[src/rtl/mul_sequencer.sv]
// Sequences a shared unsigned fixed-latency multiplier to implement RV32M MUL/MULH/MULHSU/MULHU,
// with a single-entry product-reuse register for back-to-back requests on identical operands.
module mul_sequencer #(
    parameter int MUL_LATENCY  = 4,
    parameter bit ENABLE_REUSE = 1'b1
) (
    input  logic        clk,
    input  logic        rst,
    input  logic        req,
    input  logic [1:0]  op,
    input  logic [31:0] rs1,
    input  logic [31:0] rs2,
    input  logic        flush,
    output logic        resp,
    output logic [31:0] rdata,
    output logic        busy,
    output logic [31:0] mul_a,
    output logic [31:0] mul_b,
    input  logic [63:0] mul_ans
);

    typedef enum logic [1:0] {IDLE, BUSY, DONE} state_t;

    localparam logic [1:0] MODE_UU = 2'd0;
    localparam logic [1:0] MODE_SS = 2'd1;
    localparam logic [1:0] MODE_SU = 2'd2;

    state_t      state;
    logic [3:0]  cnt;
    logic [31:0] l_rs1, l_rs2;
    logic [1:0]  l_op, l_mode;
    logic        l_neg;
    logic        e_valid;
    logic [31:0] e_rs1, e_rs2;
    logic [1:0]  e_mode;
    logic [63:0] e_prod;

    logic [1:0]  req_mode;
    logic [31:0] abs1, abs2, opa, opb;
    logic        hit;

    function automatic logic negate_of(input logic [1:0] mode, input logic s1, input logic s2);
        case (mode)
            MODE_SS: return s1 ^ s2;
            MODE_SU: return s1;
            default: return 1'b0;
        endcase
    endfunction

    function automatic logic [63:0] correct(input logic [63:0] p, input logic n);
        return n ? (~p + 64'd1) : p;
    endfunction

    function automatic logic [31:0] pick(input logic [63:0] p, input logic [1:0] o);
        return (o == 2'b00) ? p[31:0] : p[63:32];
    endfunction

    always_comb begin
        req_mode = MODE_UU;
        case (op)
            2'b01:   req_mode = MODE_SS;
            2'b10:   req_mode = MODE_SU;
            default: req_mode = MODE_UU;
        endcase
    end

    // 0x80000000 negates to itself, which is the correct unsigned magnitude.
    assign abs1 = rs1[31] ? (~rs1 + 32'd1) : rs1;
    assign abs2 = rs2[31] ? (~rs2 + 32'd1) : rs2;
    assign opa  = (req_mode == MODE_UU) ? rs1 : abs1;
    assign opb  = (req_mode == MODE_SS) ? abs2 : rs2;

    // The corrected low word is the same in every mode, so MUL hits on any stored mode.
    assign hit = ENABLE_REUSE && e_valid && (rs1 == e_rs1) && (rs2 == e_rs2)
                 && ((op == 2'b00) || (req_mode == e_mode));

    always_ff @(posedge clk or negedge rst) begin
        if (!rst) begin
            state   <= IDLE;
            cnt     <= 4'd0;
            resp    <= 1'b0;
            rdata   <= 32'd0;
            busy    <= 1'b0;
            mul_a   <= 32'd0;
            mul_b   <= 32'd0;
            l_rs1   <= 32'd0;
            l_rs2   <= 32'd0;
            l_op    <= 2'd0;
            l_mode  <= MODE_UU;
            l_neg   <= 1'b0;
            e_valid <= 1'b0;
            e_rs1   <= 32'd0;
            e_rs2   <= 32'd0;
            e_mode  <= MODE_UU;
            e_prod  <= 64'd0;
        end else begin
            resp <= 1'b0;
            case (state)
                IDLE: begin
                    if (req && !flush) begin
                        busy <= 1'b1;
                        if (hit) begin
                            state <= DONE;
                            resp  <= 1'b1;
                            rdata <= pick(correct(e_prod, negate_of(e_mode, rs1[31], rs2[31])), op);
                        end else begin
                            state  <= BUSY;
                            cnt    <= 4'(MUL_LATENCY);
                            mul_a  <= opa;
                            mul_b  <= opb;
                            l_rs1  <= rs1;
                            l_rs2  <= rs2;
                            l_op   <= op;
                            l_mode <= req_mode;
                            l_neg  <= negate_of(req_mode, rs1[31], rs2[31]);
                        end
                    end
                end
                BUSY: begin
                    if (flush) begin
                        state <= IDLE;
                        busy  <= 1'b0;
                        cnt   <= 4'd0;
                    end else if (cnt <= 4'd1) begin
                        // Last wait cycle: the multiplier output is valid now.
                        state <= DONE;
                        cnt   <= 4'd0;
                        resp  <= 1'b1;
                        rdata <= pick(correct(mul_ans, l_neg), l_op);
                        if (ENABLE_REUSE) begin
                            e_valid <= 1'b1;
                            e_rs1   <= l_rs1;
                            e_rs2   <= l_rs2;
                            e_mode  <= l_mode;
                            e_prod  <= mul_ans;
                        end
                    end else begin
                        cnt <= cnt - 4'd1;
                    end
                end
                DONE: begin
                    state <= IDLE;
                    busy  <= 1'b0;
                end
                default: begin
                    state <= IDLE;
                    busy  <= 1'b0;
                end
            endcase
        end
    end

endmodule

[config.mk]
export PLATFORM = ihp-sg13g2
export DESIGN_NAME = mul_sequencer
export DESIGN_NICKNAME = d
export VERILOG_FILES = /design/src/rtl/mul_sequencer.sv
export SDC_FILE = /design/constraint.sdc
export NUM_CORES = 1
export LEC_CHECK = 0
export BUFFER_PORTS_ARGS = -buffer_cell sg13g2_buf_2
export CORE_MARGIN = 20
export CORE_UTILIZATION = 45
export CTS_CLUSTER_DIAMETER = 150
export DETAILED_ROUTE_END_ITERATION = 10
export PLACE_DENSITY = 0.66
export REMOVE_ABC_BUFFERS = 1
export SLEW_MARGIN = 25
export SYNTH_ARGS = -nofsm -noshare
export SYNTH_HDL_FRONTEND = slang
export SYNTH_SLANG_ARGS = --single-unit
[constraint.sdc]
create_clock -name clk -period 2.35 [get_ports clk]
set_clock_uncertainty 0.1 [all_clocks]
set_input_delay 0.3525 -clock clk [delete_from_list [all_inputs] [get_ports clk]]
set_output_delay 0.3525 -clock clk [all_outputs]
set_load 0.02 [all_outputs]
* After elaboration in Yosys (flattened, before gate mapping)
Index checks and enable logic that the tools add are counted.
** Cells by class
- Bitwise operators :: 7
- Equality and inequality tests :: 17
- Reduce and logical (&&, ||, !) cells :: 17
- Mux-type cells :: 37
- Order comparisons :: 1
- $add $sub $neg :: 5
** Operator list (count)
- 32-bit two-way mux :: 10
- 64-bit by 1-bit adder with 64-bit output (second input constant) :: 2
- 64-bit two-way mux :: 2
- 64-bit inverter :: 2
- 32-bit by 1-bit adder with 32-bit output (second input constant) :: 2
- 32-bit equality test :: 2
- 32-bit inverter :: 2
- 32-bit case mux with 2 select lines :: 1
- 4-bit two-way mux :: 4
- 2-bit != test (second input constant) :: 6
- 1-bit two-way mux :: 9
- 3-bit AND reduction :: 3
- 2-bit by 1-bit equality test with 1-bit output (second input constant) :: 4
- 2-bit logical NOT :: 4
- 2-bit two-way mux :: 4
- 1-bit case mux with 2 select lines :: 4
- 2-bit case mux with 2 select lines :: 2
- 4-bit case mux with 2 select lines :: 1
- 2-bit equality test (second input constant) :: 3
- 5-bit AND reduction :: 1
- 4-bit by 1-bit less-or-equal comparator with 1-bit output (second input constant) :: 1
- 1-bit logical AND :: 4
- 2-bit AND reduction :: 2
- 4-bit by 1-bit subtractor with 4-bit output (second input constant) :: 1
- other kinds (7) :: 8
** Word-level totals
- Register bits :: 304
- Input bits :: 134
- Output and inout bits :: 98
- Logic and storage cells :: 101

* Depth between registers and ports, before layout
Gate-level depths: netlist (run 1).
- Depth in word-level cells :: 13
- Gate-level depth with buffers :: 12
- Mapped depth without buffers :: 8

* Worst setup path after synthesis (run 1)
Ideal clock, no wire load.
- Kind :: input to register
- From :: input rs2[8]
- To :: register l_rs1[2]
- Stages on the path :: 11
- Data arrival time :: 1.772 ns
- Data required time :: 2.127 ns
- Setup time :: 0.123 ns
- Path buffers :: 4
- Slack :: 0.355 ns
- Cell sequence :: buf_2 -> nor2b_1 -> nor4_1 -> nand4_1 -> or4_1 -> nor4_1 -> or2_1 -> buf_2 -> buf_4 -> buf_4 -> mux2_2
** Between the ends
- Longest elaborated chain between the ends :: 5
** RTL lines
- start: declaration :: line 12 : input logic [31:0] rs2,
- 32-bit equality test :: line 74 : assign hit = ENABLE_REUSE && e_valid && (rs1 == e_rs1) && (rs2 == e_rs2)
- 1-bit logical AND :: line 74
- 1-bit logical AND :: line 75 : && ((op == 2'b00) || (req_mode == e_mode));
- 1-bit inverter (no source line)
- 3-bit AND reduction (no source line)
- end signal: assignment :: line 111 : l_rs1 <= rs1;
- end: declaration :: line 30 : logic [31:0] l_rs1, l_rs2;
No other way between the ends.
A chain may end at the register's enable or synchronous reset.

* Final worst setup path (run 1)
- From :: register e_prod[1]
- To :: register rdata[14]
** Between the ends
- Longest elaborated chain between the ends :: 7
** RTL lines
- start: declaration :: line 36 : logic [63:0] e_prod;
- start signal: assignment :: line 135 : e_prod <= mul_ans;
- 64-bit inverter :: line 51 : return n ? (~p + 64'd1) : p;
- 64-bit by 1-bit adder with 64-bit output :: line 51
- 64-bit two-way mux :: line 51
- 32-bit two-way mux :: line 55 : return (o == 2'b00) ? p[31:0] : p[63:32];
- 32-bit two-way mux :: line 102 : if (hit) begin
- 32-bit two-way mux :: line 100 : if (req && !flush) begin
- 32-bit case mux with 2 select lines :: line 98 : case (state)
- end signal: assignment :: line 105 : rdata <= pick(correct(e_prod, negate_of(e_mode, rs1[31], rs2[31])), op);
- end signal: assignment :: line 129 : rdata <= pick(correct(mul_ans, l_neg), l_op);
- end: declaration :: line 15 : output logic [31:0] rdata,
No other way between the ends. The select of a mux whose other input is x is not followed.

==> results of run 1 <==
==> worst paths after layout <==
path                                             from                     end  slack (ns)  depth (start not counted)
worst max-delay path            e_prod[1]$_DFFE_PN0P_   rdata[14]$_DFFE_PN0P_        0.14                          9
worst min-delay path                      mul_ans[60]  e_prod[60]$_DFFE_PN0P_        0.13                          2
worst max register to register  e_prod[1]$_DFFE_PN0P_   rdata[14]$_DFFE_PN0P_        0.14                          9
worst min register to register  mul_a[31]$_DFFE_PN0P_   mul_a[31]$_DFFE_PN0P_        0.18                          2
max in group asynchronous                         rst   e_prod[1]$_DFFE_PN0P_        1.24                          4
min in group asynchronous                         rst   mul_b[22]$_DFFE_PN0P_        0.19                          1
==> layer usage <==
layer   track usage [%]  share of wire, %  vias to the layer above
Metal1                -                 -                     7469
Metal2            24.89                49                     7328
Metal3            16.53                45                      582
Metal4           0.2665               5.3                        6
Metal5                0             0.067                        -
==> sequential cells by signal, indices dropped and copies added (netlist names), 2 cells and up <==
| register | count |
|---|---|
| e_rs2 | 32 |
| state | 2 |
| e_rs1 | 32 |
| rdata | 32 |
| l_op | 2 |
| mul_b | 32 |
| mul_a | 32 |
| l_rs2 | 31 |
| cnt | 4 |
| e_mode | 2 |
| l_rs1 | 31 |
| e_prod | 64 |
| l_mode | 2 |
==> final cells by class <==
cell class | count | area share, %
clock buffers | 49 | 5.484
clock inverters | 1 | 0.01964
inverters | 42 | 0.6236
multi-input cells | 1363 | 42.01
flip-flops and latches | 302 | 40.04
repair buffers | 485 | 11.82
==> what timing repair did <==
item | CTS | global route
setup buffers | 0 | 0
resized for setup | 0 | 1
hold buffers | 0 | 0
setup endpoints to repair | 0 | 2
==> cell usage in the layout (no fill, tap or decap), drive strengths merged, types with 38 or more instances in the layout <==
| master | instances |
|---|---|
| nand4 | 43 |
| inv | 43 |
| mux2 | 203 |
| o21ai | 208 |
| nand2 | 171 |
| nor4 | 46 |
| xor2 | 85 |
| nor2 | 108 |
| xnor2 | 126 |
| nand3 | 38 |
| dfrbpq | 302 |
| nand2b | 39 |
| buf | 534 |
| a21oi | 79 |
| nor3 | 58 |
==> logic make-up (layout without fill, tap and decap cells) <==
kind of cell,count (synthesis),after routing,share of synthesized area (%)
simple gates,607,607,16.53
compound gates,342,342,9.987
buf+inv,324,577,8.388
flops,302,302,44.71
xor+xnor,211,211,9.255
mux,203,203,11.14
==> per-stage QoR <==
stage	util, %	instances	setup TNS, ns	total power, mW	hold slack [ns]
after floorplan	-	1707	-430.26	14.50	0.1541
after global placement	48.04	2190	0	16.46	0.1662
final	50.86	2242	0	20.90	0.1257
after global routing	50.86	2242	0	21.79	0.08963
after detailed placement	48.06	2192	-0.6590	16.59	0.1681
after CTS	50.86	2242	0	20.89	0.09722
==> power by group <==
group | total, mW | switching, mW | internal, mW
clock network | 4.29 | 1.54 | 2.75
registers | 10.9 | 1.08 | 9.82
logic | 5.71 | 3.04 | 2.67
total | 20.9 | 5.66 | 15.2
==> out/metrics.csv, run 1 <==
stage,metric,value,unit
placed_design,dp_hpwl,62830,um
global_route,grt_pass1_vias,15410,
floorplan,ioPinCount,232,
synthesis,synthTopCellsByArea,"dfrbpq_1, mux2_1, o21ai_1",
worst_setup_path,worst_ep_required_time,2.45,ns
routing,drt-metal2-wl,38320,um
placed_design,placed_cell_area,34920,um^2
synthesis,ys.flop_type,dfrbpq_1,
cts,numCtsBuffers,47,
outcome,status,completed,
routing,vias,15390,
timing,setup_ws,0.1409,ns
worst_setup_path,path_max_fanout,5,
timing,min_period,2.209,ns
cts,clkTransAtPathRegs,0.03,ns
synthesis,yosysWarnings,1,
floorplan,core.rowCount,71,
global_route,grt_usage,10.21,%
timing,drv_fanout,0,
floorplan,initial_core_util,45.55,%
final_layout,antenna_cells,0,
final_layout,fin_nets,2375,
final_layout,final_area,36950,um^2
synthesis,seq_area_frac_synth,44.71,%
cts,clkSinkCount,302,
timing,relSlewSlack,78.01,%
routing,wl,77670,um
timing,period_share,94.00,%
cts,cts_root_buf,buf_8,
worst_setup_path,end_kind,flip-flop,
routing,ant_nets,0,
synthesis,synth.most_common_cell,dfrbpq_1,
placed_design,gp_congestion,0.5568,
floorplan,dieArea,96840,um^2
timing,grt_setup_unrepaired,no,
pwr,ir_drop,12.20,mV
cts,clockBufferDepth,3,
worst_setup_path,criticalPathCategory,flip-flop to flip-flop,
placed_design,pre_cts_ws,-0.08012,ns
timing,worstMarginPinSlew,0.5515,ns
hold_path,min_path_type,input port to flip-flop,
floorplan,coreArea,72660,um^2
placed_design,io_buffer_count,231,
floorplan,fp.dieW,311.2,um
synthesis,synth_top_area_share,44.71,%
synthesis,yosys-top-cells-count,"dfrbpq_1, o21ai_1, mux2_1",
timing,setup_viol,0,
synthesis,post_synth_num_cell_types,37,
routing,routedWlPerCell,34.64,um
synthesis,synth_top_cell_by_area,dfrbpq_1,
worst_setup_path,crit_slowest_cell,nand4_1,
cts,tritoncts,done,
cts,htreeDepth,3,
floorplan,tap_cells,0,
worst_setup_path,start_kind,flip-flop,
final_layout,fillerInstances,4058,
worst_setup_path,cp_common_cell,nand4_1,
routing,dr.pass1.iters,7,
final_layout,regArea,14790,um^2
final_layout,drive_above_1_share,15.74,%
final_layout,area_delta_synth_final,11.66,%
synthesis,syn-instance-count,1989,
synthesis,synth_area,33090,um^2
routing,metal3_length,35200,um
worst_setup_path,arrival,2.31,ns
routing,metal4WireLength,4090,um
worst_setup_path,path_cells,"nor4_2, nand4_1, buf_1, nor3_2, nand4_1, o21ai_1, xor2_1, a221oi_1, mux2_1",
timing,max_freq,452.7,MHz
worst_setup_path,critical-path-top-delay-family,simple AND/OR/NAND/NOR gates,
worst_setup_path,slowest_delay,0.29,ns
routing,vias_per_cell,6.862,
global_route,gr-total-overflow,0,
pwr,total_leakage_power,2473,nW
pwr,p_per_area,565.6,nW/um^2
final_layout,multi_input_area,15530,um^2
global_route,grt_max_degree,9,
synthesis,syn_avg_cell_area,16.64,um^2
synthesis,synth-seq-cells,302,
routing,drt-initial-drc-count,1111,
floorplan,die_height,311.2,um
global_route,grt_pass1_wl,115600,um
routing,drc,0,
timing,slew_violations,0,
worst_setup_path,crit_buf_inv,1,
cts,insertion_delay,0.33,ns
timing,final_hold_viol_count,0,
global_route,antenna_found_initial,0,
job,drv_cap,0,
Note: power is estimated with default switching activity, not from simulation.
==> inputs of run 2 (changes only) <==
Settings changed: PLACE_DENSITY 0.66 to 0.65.
==> run 2 against run 1 <==
- worst setup slack better by 0.012 ns
- final area fell by 0.30%
- register-to-register slack about the same
- final cell count hardly changed
- die area did not move
- first-iteration DRC count is 20% lower
- clock-buffer cell count did not move
==> out/metrics.csv, run 2 (synthesis gave the netlist of run 1 again) <==
stage,metric,value,unit,change
outcome,status,completed,,
global_route,grt_max_degree,9,,unchanged
floorplan,die_height,311.2,um,unchanged
placed_design,io_buffer_count,231,,unchanged
worst_setup_path,end_kind,flip-flop,,
final_layout,antenna_cells,0,,unchanged
final_layout,regArea,14790,um^2,unchanged
hold_path,hold_depth,3,,+1
worst_setup_path,criticalPathCategory,flip-flop to flip-flop,,
routing,vias_per_cell,6.709,,-2.2%
final_layout,max_flop_register,e_prod,,
global_route,grt_pass1_vias,15330,,-0.55%
worst_setup_path,crit_slowest_cell,or4_1,,
pwr,total_leakage_power,2478,nW,+0.21%
timing,max_freq,455.1,MHz,+0.53%
routing,top_layer,Metal5,,
routing,metal3_length,35080,um,-0.35%
cts,numCtsBuffers,47,,unchanged
cts,tritoncts,done,,
cts,ctsHoldBuffers,0,,unchanged
final_layout,fillerInstances,4053,,-0.12%
timing,fin_setup_tns,0,ns,unchanged
final_layout,final_area,36840,um^2,-0.30%
worst_setup_path,r2r_cells,9,,unchanged
routing,metal4WireLength,3414,um,-17%
timing,hold_slack,0.1163,ns,-0.009468 ns
worst_setup_path,r2r_start,e_prod[1]$_DFFE_PN0P_,,
hold_path,hp-start,mul_ans[61],,
final_layout,final_cell_mix,"dfrbpq_1, buf_2, o21ai_1",,
pwr,p_per_area,563.7,nW/um^2,-0.34%
hold_path,min_path_type,input port to flip-flop,,
timing,min_period,2.198,ns,-0.01159 ns
final_layout,multi_input_area,15550,um^2,+0.13%
final_layout,drive_above_1_share,15.51,%,-0.23 points
routing,ant_nets,0,,unchanged
routing,vias,15050,,-2.2%
worst_setup_path,path_max_fanout,6,,+1
floorplan,coreArea,72660,um^2,unchanged
timing,drv_fanout,0,,unchanged
cts,clockBufferDepth,3,,unchanged
pwr,total_power,20.77,mW,-0.63%
worst_setup_path,rr_endpoint,rdata[20]$_DFFE_PN0P_,,
global_route,grt_usage,10.00,%,-0.21 points
timing,setup_viol,0,,unchanged
final_layout,area_delta_synth_final,11.33,%,
final_layout,fin_nets,2376,,+0.042%
placed_design,dp_hpwl,62100,um,-1.2%
cts,clkTransAtPathRegs,0.03,ns,about the same
routing,drt-metal2-wl,37620,um,-1.8%
cts,clkSinkCount,302,,unchanged
floorplan,initial_core_util,45.55,%,unchanged
timing,final_hold_viol_count,0,,unchanged
worst_setup_path,crit_buf_inv,1,,unchanged
worst_setup_path,slowest_delay,0.36,ns,+0.07 ns
cts,insertion_delay,0.33,ns,about the same
floorplan,ioPinCount,232,,unchanged
routing,dr.pass1.iters,5,,-2
timing,worstMarginPinSlew,0.4789,ns,-0.07264 ns
floorplan,dieArea,96840,um^2,unchanged
floorplan,tap_cells,0,,unchanged
final_layout,largest_reg_flops,64,,unchanged
worst_setup_path,path_cells,"nor4_2, nand4_1, or4_1, buf_1, nor4_1, or3_1, a21o_1, nand3_1, mux2_1",,
pwr,ir_drop,8.282,mV,-32%
worst_setup_path,start_kind,flip-flop,,
hold_path,hold_end,e_prod[61]$_DFFE_PN0P_,,
placed_design,placed_cell_area,34790,um^2,-0.38%
routing,wl,76200,um,-1.9%
worst_setup_path,startpoint,e_prod[1]$_DFFE_PN0P_,,
job,drv_cap,0,,unchanged
floorplan,core.rowCount,71,,unchanged
floorplan,fp.dieW,311.2,um,unchanged
global_route,grt_pass1_wl,113400,um,-1.9%
cts,cts_root_buf,buf_8,,
timing,relSlewSlack,80.90,%,+2.9 points
worst_setup_path,critical-path-top-delay-family,simple AND/OR/NAND/NOR gates,,
worst_setup_path,worst_ep_required_time,2.45,ns,about the same
cts,htreeDepth,3,,unchanged
timing,period_share,93.51,%,-0.49 points
cts,post-cts-setup-buffer-count,0,,unchanged
timing,slew_violations,0,,unchanged
routing,routedWlPerCell,33.97,um,-1.9%
final_layout,final_util,50.71,%,-0.15 points
placed_design,gp_congestion,0.5631,,+1.1%
worst_setup_path,arrival,2.30,ns,about the same
global_route,antenna_found_initial,0,,unchanged
global_route,gr-total-overflow,0,,unchanged
routing,drc,0,,unchanged
timing,grt_setup_unrepaired,no,,
routing,drt-initial-drc-count,885,,-20%
final_layout,mostFrequentLayoutCell,dfrbpq_1,,
worst_setup_path,regToRegSetupSlack,0.15,ns,about the same
run 2: report_power, final:
group          internal [mW]  switching (mW)
sequential              9.82            1.05
combinational           2.62            3.01
clock                   2.75            1.51
run 2: layer usage:
layer	vias to the layer above	track usage (%)
Metal2	7109	23.86
Metal1	7467	-
Metal4	9	0.2578
Metal5	-	0
Metal3	463	16.62
run 2: area by class of cell:
class                   instances  area share, %
clock buffers                  49          5.501
multi-input cells            1363          42.19
repair buffers                486          11.50
inverters                      42         0.6254
flip-flops and latches        302          40.16
clock inverters                 1        0.01970
run 2: per-stage QoR:
step | setup WS (ns) | instances
floorplan | -2.180 | 1707
global placement | 0.06475 | 2191
detailed placement | -0.1197 | 2193
CTS | 0.1361 | 2243
global route | 0.04475 | 2243
finish | 0.1525 | 2243
run 2: worst max path at each step:
stage	cells after the start	end	slack, ns
6_report	9	rdata[20]$_DFFE_PN0P_	0.15
5_1_grt	9	rdata[20]$_DFFE_PN0P_	0.04
4_1_cts	13	mul_b[14]$_DFFE_PN0P_	0.14
3_5_place_dp	14	mul_b[11]$_DFFE_PN0P_	-0.12
3_3_place_gp	12	mul_a[2]$_DFFE_PN0P_	0.06
2_1_floorplan	7	rdata[23]$_DFFE_PN0P_	-2.18
run 2: what timing repair did:
action,in CTS,in global routing
endpoints found under the hold margin,0,0
gates resized for setup,0,3
endpoints found under the setup margin,0,16
run 2: worst register-to-register path, stage by stage, from the launching register on:
cell	delay, ns
dfrbpq_1	0.22
nor4_2	0.25
nand4_1	0.29
or4_1	0.36
buf_1	0.17
nor4_1	0.20
or3_1	0.13
a21o_1	0.11
nand3_1	0.11
mux2_1	0.14
==> inputs of run 3 (changes only) <==
Settings changed: CORE_UTILIZATION 45 to 50, PLACE_DENSITY 0.65 to 0.71.
==> run 3 against run 2 <==
- wire length decreased by 0.52%
- core utilization grew 6.0 points
- non-clock buffer count up 4
- clock-buffer cell count unchanged
- worst setup slack improved by 0.044 ns
- maximum frequency increased by 2.0%
- combinational power hardly changed
- largest cell class unchanged
- register-to-register slack better by 0.04 ns
- final cell count is 0.18% higher
==> out/metrics.csv, run 3 (synthesis gave the netlist of run 1 again) <==
stage,metric,value,unit,change
routing,dr.pass1.iters,5,,unchanged
placed_design,placed_cell_area,34810,um^2,about the same
global_route,grt_pass1_vias,15310,,-0.085%
final_layout,mostFrequentLayoutCell,dfrbpq_1,,
pwr,switching_power,5.600,mW,+0.43%
timing,worstMarginPinSlew,0.6089,ns,+0.1301 ns
floorplan,fp.dieW,297.3,um,-4.5%
final_layout,final_area,36850,um^2,about the same
floorplan,die_height,297.3,um,-4.5%
worst_setup_path,crit_slowest_cell,nand4_1,,
hold_path,min_path_type,input port to flip-flop,,
worst_setup_path,worst_ep_required_time,2.45,ns,about the same
global_route,grt_pass1_wl,113000,um,-0.29%
final_layout,fillerInstances,3442,,-15%
floorplan,coreArea,65040,um^2,-10%
worst_setup_path,start_kind,flip-flop,,
worst_setup_path,arrival,2.25,ns,-0.05 ns
floorplan,core.rowCount,67,,-5.6%
placed_design,io_buffer_count,231,,unchanged
pwr,total_leakage_power,2005,nW,-19%
final_layout,area_delta_synth_final,11.35,%,about the same
routing,metal3_length,34530,um,-1.6%
floorplan,initial_core_util,50.89,%,+5.3 points
pwr,p_comb_share,27.2,%,about the same
final_layout,final_cell_mix,"dfrbpq_1, buf_2, buf_1",,
timing,final_hold_viol_count,0,,unchanged
routing,drt-metal2-wl,37020,um,-1.6%
timing,max_freq,464.3,MHz,+2.0%
worst_setup_path,regToRegSetupSlack,0.20,ns,+0.04 ns
global_route,grt_usage,10.94,%,+0.94 points
routing,top_layer,Metal5,,
pwr,switching_share,26.91,%,+0.060 points
outcome,status,completed,,
pwr,total_power,20.81,mW,+0.21%
cts,tritoncts,done,,
cts,htreeDepth,3,,unchanged
timing,drv_fanout,0,,unchanged
global_route,gr-total-overflow,0,,unchanged
cts,clkSinkCount,302,,unchanged
cts,insertion_delay,0.32,ns,about the same
worst_setup_path,r2r_cells,10,,+1
final_layout,max_flop_register,e_prod,,
final_layout,fin_nets,2380,,+0.17%
final_layout,drive_above_1_share,15.49,%,-0.028 points
worst_setup_path,end_kind,flip-flop,,
pwr,intPower,15.21,mW,+0.13%
pwr,p_per_area,564.7,nW/um^2,+0.18%
final_layout,final_util,56.66,%,+6.0 points
cts,numCtsBuffers,47,,unchanged
pwr,ir_drop,8.164,mV,-1.4%
timing,setup_viol,0,,unchanged
final_layout,antenna_cells,0,,unchanged
global_route,grt_max_degree,9,,unchanged
routing,wl,75800,um,-0.52%
routing,vias,15240,,+1.3%
floorplan,ioPinCount,232,,unchanged
cts,clockBufferDepth,3,,unchanged
floorplan,dieArea,88370,um^2,-8.7%
timing,period_share,91.65,%,-1.9 points
worst_setup_path,startpoint,e_prod[1]$_DFFE_PN0P_,,
worst_setup_path,path_max_fanout,7,,+1
placed_design,gp_congestion,0.5576,,-0.98%
routing,drt-initial-drc-count,1057,,+19%
cts,cts_root_buf,buf_8,,
worst_setup_path,cp_common_cell,o21ai_1,,
routing,drc,0,,unchanged
routing,routedWlPerCell,33.73,um,-0.70%
global_route,antenna_found_initial,0,,unchanged
worst_setup_path,path_cells,"nor4_2, nand4_1, buf_1, nor4_2, buf_2, nand2_1, o21ai_1, xnor2_1, o21ai_1, o21ai_1",,
pwr,sequentialPowerShare,52.4,%,about the same
routing,metal4WireLength,4206,um,+23%
placed_design,dp_hpwl,61360,um,-1.2%
timing,min_period,2.154,ns,-0.04376 ns
worst_setup_path,criticalPathCategory,flip-flop to flip-flop,,
worst_setup_path,r2r_start,e_prod[1]$_DFFE_PN0P_,,
routing,vias_per_cell,6.784,,+1.1%
floorplan,tap_cells,0,,unchanged
routing,ant_nets,0,,unchanged
timing,grt_setup_unrepaired,no,,
worst_setup_path,slowest_delay,0.25,ns,-0.11 ns
final_layout,largest_reg_flops,64,,unchanged
timing,relSlewSlack,75.72,%,-5.2 points
worst_setup_path,crit_end,rdata[7]$_DFFE_PN0P_,,
timing,slew_violations,0,,unchanged
worst_setup_path,rr_endpoint,rdata[7]$_DFFE_PN0P_,,
job,drv_cap,0,,unchanged
pwr,clockPowerShare,20.5,%,about the same
cts,clkTransAtPathRegs,0.03,ns,about the same
## run 3: cell count changes in the layout (fill, tap and decap cells not counted)
cell / previous run / this run
buf_1: 206 / 210
buf_2: 261 / 263
buf_4: 8 / 6
nor4_1: 35 / 36
nor4_2: 11 / 10
or2_1: 21 / 20
or2_2: 1 / 2
## run 3: critical path: cells and delay by family (launching register included)
kind	cells	cell delay (ns)
simple gates	4	0.80
xor+xnor	1	0.10
flops	1	0.21
buf+inv	2	0.38
compound gates	3	0.44
## run 3: layer usage
metal	up-vias	global-route usage, %
Metal4	7	0.4725
Metal1	7475	-
Metal3	559	17.70
Metal2	7203	26.53
Metal5	-	0
## run 3: power groups by stage
stage          registers, mW  clock network (mW)  logic, mW
6_report                10.9                4.26       5.65
5_1_grt                 11.1                4.46       6.13
4_1_cts                 10.9                4.27       5.61
3_5_place_dp            10.9                   0       5.58
3_3_place_gp            10.9                   0       5.50
2_1_floorplan           11.0                   0       3.53
## run 3: worst min-delay path by stage
stage / from / endpoint / slack (ns) / cells after the start
2_1_floorplan: cnt[3]$_DFFE_PN0P_ / cnt[3]$_DFFE_PN0P_ / 0.15 / 1
3_3_place_gp: cnt[3]$_DFFE_PN0P_ / cnt[3]$_DFFE_PN0P_ / 0.17 / 1
3_5_place_dp: cnt[3]$_DFFE_PN0P_ / cnt[3]$_DFFE_PN0P_ / 0.17 / 1
4_1_cts: mul_ans[61] / e_prod[61]$_DFFE_PN0P_ / 0.09 / 3
5_1_grt: mul_ans[60] / e_prod[60]$_DFFE_PN0P_ / 0.09 / 2
6_report: mul_ans[60] / e_prod[60]$_DFFE_PN0P_ / 0.13 / 2
## run 3: layout make-up
cell class | count | area, um^2 | share of cell area (%)
timing repair buffer | 490 | 4257 | 11.55
clock buffer | 49 | 2027 | 5.499
inverter | 42 | 230.4 | 0.6253
sequential | 302 | 14790 | 40.15
clock inverter | 1 | 7.258 | 0.01969
multi-input combinational | 1363 | 15540 | 42.16
## run 3: stage by stage
stage / hold WS, ns / setup WS, ns / std cells / TNS [ns]
6_report: 0.1320 / 0.1962 / 2247 / 0
5_1_grt: 0.08715 / 0.03414 / 2247 / 0
4_1_cts: 0.09265 / 0.1174 / 2247 / 0
3_5_place_dp: 0.1676 / 0.004921 / 2197 / 0
3_3_place_gp: 0.1679 / 0.007174 / 2197 / 0
2_1_floorplan: 0.1541 / -2.180 / 1707 / -430.26
## run 3: timing repair
action                                 4_1_cts  5_1_grt
gates resized for setup                      0        2
setup endpoints to repair                    0        3
hold buffers                                 0        0
setup buffers                                0        0
endpoints found under the hold margin        0        0
